`src/rtl/rnn_pkg.sv`:
```
// rnn_pkg: shared constants, layer ids and sequencer state type for the RNN denoise datapath.
package rnn_pkg;
  localparam int NUM_LAYERS = 6;
  localparam int FLOAT_W = 32;
  localparam int FEAT_N = 42;
  localparam int GAIN_N = 22;
  localparam int LID_W = 3;
  localparam logic [LID_W-1:0] L_IN_DENSE = 3'd0;
  localparam logic [LID_W-1:0] L_VAD_GRU = 3'd1;
  localparam logic [LID_W-1:0] L_VAD_DENSE = 3'd2;
  localparam logic [LID_W-1:0] L_NOISE_GRU = 3'd3;
  localparam logic [LID_W-1:0] L_DN_GRU = 3'd4;
  localparam logic [LID_W-1:0] L_DN_DENSE = 3'd5;
  typedef enum logic [1:0] {IDLE, ISSUE, WAIT, DONE} seq_state_t;
endpackage

```
`src/rtl/rnn_seq_watchdog.sv`:
```
// rnn_seq_watchdog: one-cycle timeout pulse once a layer has run TIMEOUT cycles without completing.
module rnn_seq_watchdog #(
  parameter int TIMEOUT = 1024
) (
  input  logic clk,
  input  logic rst,
  input  logic i_en,
  input  logic i_kick,
  output logic o_timeout
);
  localparam int CW = $clog2(TIMEOUT);
  logic [CW-1:0] r_cnt;
  always_ff @(posedge clk)
    r_cnt <= (rst || !i_en || i_kick) ? '0 : r_cnt + 1'b1;
  // WAIT is entered one cycle after layer_start, so TIMEOUT-2 counted WAIT cycles make TIMEOUT since start
  assign o_timeout = i_en & ~i_kick & (r_cnt == CW'(TIMEOUT - 2));
endmodule

```
`src/rtl/rnn_layer_sequencer.sv`:
```
// rnn_layer_sequencer: frame-level controller stepping the shared layer engine through six layers.
// Optional watchdog abort enabled by defining RNN_SEQ_WATCHDOG_EN.
module rnn_layer_sequencer
  import rnn_pkg::*;
#(
  parameter int FCNT_W = 16,
  parameter int TIMEOUT = 1024
) (
  input  logic              clk,
  input  logic              rst,
  input  logic              in_valid,
  output logic              in_ready,
  output logic              feat_load,
  output logic              layer_start,
  output logic [LID_W-1:0]  layer_id,
  input  logic              layer_done,
  input  logic              clear_req,
  output logic              gru_clear,
  output logic              out_valid,
  input  logic              out_ready,
  output logic              busy,
  output logic [FCNT_W-1:0] frame_cnt,
  output logic              err
);
  seq_state_t r_state, w_next;
  logic [LID_W-1:0] r_layer_id;
  logic [FCNT_W-1:0] r_frame_cnt;
  logic r_layer_start, r_gru_clear, r_out_valid, r_busy, r_clr_pend;
  logic w_accept, w_last, w_to_idle, w_pend, w_timeout;
  if (TIMEOUT < 2) begin : g_bad_timeout
    $error("TIMEOUT must be at least 2");
  end
  assign in_ready = (r_state == IDLE) & ~r_gru_clear;
  assign w_accept = in_valid & in_ready;
  assign feat_load = w_accept;
  assign w_last = r_layer_id == L_DN_DENSE;
  assign w_to_idle = (r_state != IDLE) & (w_next == IDLE);
  assign w_pend = r_clr_pend | clear_req;
  always_comb begin
    w_next = r_state;
    case (r_state)
      IDLE:  w_next = w_accept ? ISSUE : IDLE;
      ISSUE: w_next = WAIT;
      WAIT:  w_next = w_timeout ? IDLE : layer_done ? (w_last ? DONE : ISSUE) : WAIT;
      DONE:  w_next = out_ready ? IDLE : DONE;
    endcase
  end
  always_ff @(posedge clk) begin
    if (rst) begin
      r_state <= IDLE;
      r_layer_id <= L_IN_DENSE;
      r_layer_start <= 1'b0;
      r_gru_clear <= 1'b0;
      r_out_valid <= 1'b0;
      r_busy <= 1'b0;
      r_clr_pend <= 1'b0;
      r_frame_cnt <= '0;
    end else begin
      r_state <= w_next;
      r_layer_start <= w_next == ISSUE;
      r_out_valid <= w_next == DONE;
      r_busy <= w_next != IDLE;
      // clears requested mid-frame are deferred to the first IDLE cycle
      r_gru_clear <= (r_state == IDLE) ? clear_req & ~w_accept : w_to_idle & w_pend;
      r_clr_pend <= (r_state == IDLE) ? clear_req & w_accept : w_pend & ~w_to_idle;
      if (w_accept)
        r_layer_id <= L_IN_DENSE;
      else if (r_state == WAIT && layer_done && !w_last)
        r_layer_id <= r_layer_id + 3'd1;
      if (r_state == DONE && out_ready)
        r_frame_cnt <= r_frame_cnt + 1'b1;
    end
  end
  assign layer_start = r_layer_start;
  assign layer_id = r_layer_id;
  assign gru_clear = r_gru_clear;
  assign out_valid = r_out_valid;
  assign busy = r_busy;
  assign frame_cnt = r_frame_cnt;
`ifdef RNN_SEQ_WATCHDOG_EN
  logic r_err;
  rnn_seq_watchdog #(.TIMEOUT(TIMEOUT)) u_wdog (
    .clk(clk),
    .rst(rst),
    .i_en(r_state == WAIT),
    .i_kick(layer_done),
    .o_timeout(w_timeout)
  );
  always_ff @(posedge clk)
    r_err <= rst ? 1'b0 : r_err | w_timeout;
  assign err = r_err;
`else
  assign w_timeout = 1'b0;
  assign err = 1'b0;
`endif
endmodule

```
`config.mk`:
```
export PLATFORM = asap7
export DESIGN_NAME = rnn_layer_sequencer
export DESIGN_NICKNAME = d
export VERILOG_FILES = /design/src/rtl/rnn_pkg.sv /design/src/rtl/rnn_seq_watchdog.sv /design/src/rtl/rnn_layer_sequencer.sv
export SDC_FILE = /design/constraint.sdc
export NUM_CORES = 1
export LEC_CHECK = 0
export BUFFER_PORTS_ARGS = -buffer_cell BUFx2_ASAP7_75t_R
export CAP_MARGIN = 30
export CELL_PAD_IN_SITES_DETAIL_PLACEMENT = 1
export CELL_PAD_IN_SITES_GLOBAL_PLACEMENT = 2
export CORE_AREA = 1.2 1.2 8.9 9.1
export CORNER = TC
export DETAILED_ROUTE_END_ITERATION = 8
export DIE_AREA = 0 0 10.1 10.3
export PLACE_DENSITY_LB_ADDON = 0.1
export SYNTH_ARGS = -nofsm -noshare
export SYNTH_HDL_FRONTEND = slang
export SYNTH_SLANG_ARGS = --single-unit
```
`constraint.sdc`:
```
# times in ps, capacitances in fF
create_clock -name clk -period 300 [get_ports clk]
set_input_delay 30 -clock clk [delete_from_list [all_inputs] [get_ports clk]]
set_output_delay 30 -clock clk [all_outputs]
set_load 0.5 [all_outputs]
```
==> results_dict.tcl, run 1 <==
set metrics [dict create \
    status "finished, final reports clean" \
    port_buffers 30 \
    final_nets 190 \
    drt_iter0_drc 19 \
    routedWlPerCell_microns 1.686 \
    min_to "r_clr_pend$_SDFF_PP0_" \
    grt.total_usage_pct 4.797 \
    cts_tree "done" \
    synth-main-ff-cell "DFFHQNx1" \
    drt-total-wl_microns 403 \
    drc_errors 0 \
    overflow 0 \
    antenna_left 0 \
    async_flop_share_pct 0 \
    num_rows 28 \
    synth_top_area_share_pct 39.60 \
    hold_path_depth 4 \
    cts_max_level 1 \
    fin_tns_setup_ps 0 \
    cts_sinks 26 \
    final_hold_viol_count 0 \
    cp.arrival_ps 298 \
    regToRegSetupSlack_ps 43 \
    fmax_ghz 3.886 \
    power.density_mw_per_mm2 7567 \
    irDropWorstVdd_v 0.001923 \
    antennaDiodeCount 0 \
    cp_top_family "simple AND/OR/NAND/NOR gates" \
    critPathCaptureType "flip-flop" \
    fin_crit_sh_pct 85.77 \
    syn_nets 161 \
    timing.clock.skew_ps 7.074 \
    synth_commonest_cells "INVx1 (30), DFFHQNx1 (26), AND3x1 (15)" \
    synthAdderAreaFrac_pct 0 \
    cts_root_buf "BUFx2" \
    cp-start-kind "flip-flop" \
    worstSetupPathType "reg -> reg" \
    drive_gt1_share_pct 33.33 \
    yosys.area_share.simple_pct 30.16 \
    clock_latency_ps 53 \
    max_slew.worst_pin.slew_ps 115.3 \
    path_clk_slew_ps 46 \
    cts_buffers 3 \
    core_sq_um 57.56 \
    max-cap-violations 0 \
    yosysMostFrequentCell "INVx1" \
    leakage_uw 0.01994 \
    power_uw 172.8 \
    grt_pass1_wl_microns 654 \
    synth_xor_area_share_pct 1.676 \
    relSlewSlack_pct 63.98 \
    grt_max_degree 17 \
    io_pins 32 \
    crit_fanout 7 \
    first_pass_iters 2 \
    crit_path_cell_trace "NOR2x1 > AND5x1 > AO31x2 > AND3x1" \
    ys.warnings.count 1 \
    place_hpwl_microns 315.5 \
    period_needed_ps 257.3 \
    seq_area_frac_synth_pct 39.60 \
    grt_pass1_vias 1414 \
    gp_congestion 0.4969 \
    num_vias 1385 \
    synth_area_leaders "DFFHQNx1 (40%), AND3x1 (6.9%), INVx1 (6.9%)" \
    vias_per_cell 5.795 \
    synth_comb_area_leader "simple AND/OR/NAND/NOR gates" \
    dieArea_sq_um 104.0 \
    syn_area_sq_um 19.14 \
    layout_setup_ws_ps 42.68 \
    cts_setup_buffers 0 \
    crit_slowest_cell "DFFHQNx1" \
    rsz0062_at_grt "false" \
    min_path_type "in -> reg" \
    synth-seq-cells 26 \
    syn-mean-instance-area_sq_um 0.1235 \
    slew_viol_final 0 \
    path_buf_inv 0 \
    die_w_microns 10.10 \
    worstPathRequired_ps 341 \
    report.final.setup_viol 0 \
    yosysTopAreaCell "DFFHQNx1" \
    die-height_microns 10.30 \
    regToRegEndpoint "frame_cnt[13]$_SDFFE_PP0P_" \
    post-place-ws_ps 42.50 \
    syn_inst 155 \
    synth_cell_types 24 \
    worstHoldStart "clear_req" \
    r2r_cells 4 \
    r2r_start "r_state[1]$_SDFF_PP0_" \
    synth_compound_area_share_pct 18.20 \
    start_util_pct 33.26 \
    slowest_delay_ps 81 \
    clk_path_buf_depth 2 \
    area_growth_pct 19.27 \
]
==> worst max-delay path by stage <==
stage                                          from                    endpoint  slack (ps)  depth (start not counted)
after floorplan           frame_cnt[8]$_SDFFE_PP0P_  frame_cnt[15]$_SDFFE_PP0P_          40                          5
after global placement        r_state[1]$_SDFF_PP0_  frame_cnt[12]$_SDFFE_PP0P_          46                          4
after detailed placement      r_state[1]$_SDFF_PP0_  frame_cnt[12]$_SDFFE_PP0P_          43                          4
after CTS                     r_state[1]$_SDFF_PP0_  frame_cnt[11]$_SDFFE_PP0P_          41                          4
after global routing          r_state[1]$_SDFF_PP0_                   feat_load          32                          4
final                         r_state[1]$_SDFF_PP0_  frame_cnt[13]$_SDFFE_PP0P_          43                          4
==> flip-flops by register name, summed over array words and instances (netlist names) <==
register and cells:
layer_start 1, layer_id 3, out_valid 1, r_clr_pend 1, r_state 2, gru_clear 1
frame_cnt 16, busy 1
==> timing repair <==
| action | in CTS | in global routing |
|---|---|---|
| hold buffers | 1 | 0 |
| endpoints found under the hold margin | 3 | 0 |
| gates resized for setup | 0 | 0 |
==> area by class of cell <==
class                           count  area (sq um)
Clock buffer                        4        0.3353
Timing Repair Buffer               32         2.347
Inverter                           30         1.312
Sequential cell                    26         7.582
Tap cell                           56         1.633
Multi-Input combinational cell     90         9.579
Tie cell                            1       0.04374
Fill cell                         374         34.73
==> where the power goes <==
group	leakage [uW]	switching, uW	internal (uW)
Clock	0.000341	32.8	16.5
Combinational	0.0139	8.90	7.98
Sequential	0.00572	1.85	105
Total	0.0199	43.5	129
==> cell usage in the layout, fill, tap and decap left out, types with 5 or more instances in the layout <==
| cell type | count |
|---|---|
| OAI21x1 | 6 |
| OR3x1 | 10 |
| AND2x2 | 5 |
| NOR2x1 | 7 |
| DFFHQNx1 | 26 |
| BUFx2 | 34 |
| OR5x1 | 6 |
| INVx1 | 30 |
| AO21x1 | 10 |
| AND3x1 | 15 |
| OR2x2 | 6 |
==> metal layers <==
| metal | share of wire [%] | GRT usage (%) | up-vias | wire (microns) |
|---|---|---|---|---|
| M1 | - | - | 574 | - |
| M2 | 43 | 10.46 | 740 | 172 |
| M3 | 46 | 9.292 | 50 | 187 |
| M4 | 6.7 | 1.938 | 21 | 27 |
| M5 | 3.7 | 1.652 | 0 | 15 |
| M6 | 0 | 0 | 0 | 0 |
| M7 | 0 | 0 | - | 0 |
==> kinds of logic (layout without fill, tap and decap cells) <==
family | count (synthesis) | in the layout
buffers and inverters | 38 | 66
and+or+nand+nor | 60 | 60
AOI/OAI and AO/OA | 28 | 28
other | 1 | 1
xor gates and xnor gates | 2 | 2
DFF | 26 | 26
==> per-stage QoR <==
stage	hold WS (ps)	utilization, %	area, sq um	std cells
after floorplan	47.63	-	19.14	155
after global placement	58.18	38.96	22.42	234
after detailed placement	59.07	38.96	22.42	234
after CTS	4.459	39.67	22.83	239
after global routing	5.873	39.67	22.83	239
final	4.599	39.67	22.83	239
==> worst reg2reg max path, stage by stage, from the launching register on <==
cell,delay [ps]
DFFHQNx1,81
NOR2x1,32
AND5x1,73
AO31x2,37
AND3x1,25
Power figures use the tool's default switching activity.
==> run 2, diff against run 1 <==
--- a/config.mk
+++ b/config.mk
@@ -13,6 +13,7 @@
 export CORNER = TC
 export DETAILED_ROUTE_END_ITERATION = 8
 export DIE_AREA = 0 0 10.1 10.3
+export HOLD_SLACK_MARGIN = 10.0
 export PLACE_DENSITY_LB_ADDON = 0.1
 export SYNTH_ARGS = -nofsm -noshare
 export SYNTH_HDL_FRONTEND = slang
==> results_dict.tcl, run 2 (synthesis results as in run 1) <==
set metrics [dict create \
    status "finished, final reports clean" \
    clock_latency_ps 53 \
    layout_commonest_cell "BUFx2" \
    core_sq_um 57.56 \
    num_vias 1392 \
    final_nets 191 \
    m4_length_microns 27 \
    max-cap-violations 0 \
    relSlewSlack_pct 64.04 \
    vias_per_cell 5.800 \
    multi_input_area_sq_um 9.579 \
    min_path_type "in -> reg" \
    path_clk_slew_ps 48 \
    drc_errors 0 \
    die-height_microns 10.30 \
    cp.arrival_ps 299 \
    gp_congestion 0.4969 \
    seqPwrFrac_pct 61.7 \
    fmax_ghz 3.867 \
    irDropWorstVdd_v 0.001922 \
    p_sw_uw 43.45 \
    io_pins 32 \
    drt-total-wl_microns 405 \
    grt_pass1_vias 1422 \
    final_hold_viol_count 0 \
    fin_tns_setup_ps 0 \
    start_util_pct 33.26 \
    die_w_microns 10.10 \
    area_growth_pct 19.65 \
    cts_buffers 3 \
    drive_gt1_share_pct 33.70 \
    crit_fanout 7 \
    fillers 375 \
    clkPwrFrac_pct 28.4 \
    regToRegEndpoint "frame_cnt[13]$_SDFFE_PP0P_" \
    wl_m3_microns 189 \
    utilization_pct 39.79 \
    first_pass_iters 2 \
    comb_power_share_pct 9.9 \
    final_cell_mix "BUFx2 (35), INVx1 (30), DFFHQNx1 (26), AND3x1 (15)" \
    r2r_cells 4 \
    worstPathRequired_ps 341 \
    r2r_start "r_state[1]$_SDFF_PP0_" \
    regToRegSetupSlack_ps 41 \
    slew_viol_final 0 \
    grt.total_usage_pct 4.797 \
    port_buffers 30 \
    overflow 0 \
    cts_tree "done" \
    timing.clock.skew_ps 6.647 \
    num_rows 28 \
    wl_m2_microns 172 \
    cts_sinks 26 \
    place_hpwl_microns 315.5 \
    cts_max_level 1 \
    critPathCaptureType "flip-flop" \
    largest_register_ffs 16 \
    fin_crit_sh_pct 86.20 \
    grt_pass1_wl_microns 654 \
    cts_hold_buf 2 \
    regArea_sq_um 7.582 \
    routedWlPerCell_microns 1.688 \
    dieArea_sq_um 104.0 \
    cts_resized 0 \
    leakage_uw 0.02001 \
    hold_path_depth 3 \
    worstHoldStart "rst" \
    max_slew.worst_pin.slew_ps 115.1 \
    antennaDiodeCount 0 \
    p_int_uw 129.4 \
    drt_iter0_drc 28 \
    switching_share_pct 25.13 \
    clk_path_buf_depth 2 \
    period_needed_ps 258.6 \
    grt_max_degree 17 \
    report.final.setup_viol 0 \
    cts_setup_buffers 0 \
    cts_root_buf "BUFx2" \
    min_to "frame_cnt[14]$_SDFFE_PP0P_" \
    antenna_left 0 \
    rsz0062_at_grt "false" \
    cp-start-kind "flip-flop" \
    worstSetupPathType "reg -> reg" \
    power.density_mw_per_mm2 7547 \
]
==> run 2: cell types whose count changed in the layout (fill, tap and decap cells not counted) <==
cell	before	now
BUFx2	34	35
==> run 2: how the worst max path moves through the flow <==
stage                         startpoint                    endpoint  slack, ps  cells after the start
3_5_place_dp       r_state[1]$_SDFF_PP0_  frame_cnt[12]$_SDFFE_PP0P_         43                      4
2_1_floorplan  frame_cnt[8]$_SDFFE_PP0P_  frame_cnt[15]$_SDFFE_PP0P_         40                      5
4_1_cts            r_state[1]$_SDFF_PP0_  frame_cnt[11]$_SDFFE_PP0P_         41                      4
6_report           r_state[1]$_SDFF_PP0_  frame_cnt[13]$_SDFFE_PP0P_         41                      4
5_1_grt            r_state[1]$_SDFF_PP0_                   feat_load         32                      4
3_3_place_gp       r_state[1]$_SDFF_PP0_  frame_cnt[12]$_SDFFE_PP0P_         46                      4
==> run 2: cell type report <==
type                            instances  area share (%)
Clock buffer                            4           1.464
Inverter                               30           5.729
Multi-Input combinational cell         90           41.82
Sequential cell                        26           33.10
Tap cell                               56           7.129
Tie cell                                1          0.1910
Timing Repair Buffer                   33           10.57
==> run 2: metrics by stage <==
step / setup slack, ps / hold slack, ps / power [uW] / instances / instance area [sq um]
floorplan: 40.07 / 47.63 / 123.0 / 155 / 19.14
global placement: 46.15 / 58.18 / 128.0 / 234 / 22.42
detailed placement: 42.50 / 59.07 / 128.4 / 234 / 22.42
CTS: 41.06 / 11.58 / 174.0 / 240 / 22.91
global route: 31.71 / 10.94 / 177.9 / 240 / 22.91
finish: 41.40 / 10.77 / 172.9 / 240 / 22.91
==> run 2: worst max-delay path: stages (launching register included) <==
cell,delay [ps]
DFFHQNx1,81
NOR2x1,32
AND5x1,73
AO31x2,35
AND3x1,25
==> run 2: power groups by stage <==
stage	Clock [uW]	Sequential (uW)	Combinational (uW)
finish	49.1	107	17.1
global route	52.5	107	18.5
CTS	49.9	107	17.4
detailed placement	0	111	16.9
global placement	0	111	16.7
floorplan	0	111	11.8
==> run 2: layer usage <==
metal / part of all wire (%) / vias up / GRT usage, %
M1: - / 576 / -
M7: 0 / - / 0
M4: 6.7 / 21 / 1.938
M2: 42 / 748 / 10.46
M5: 3.7 / 0 / 1.652
M6: 0 / 0 / 0
M3: 47 / 47 / 9.292
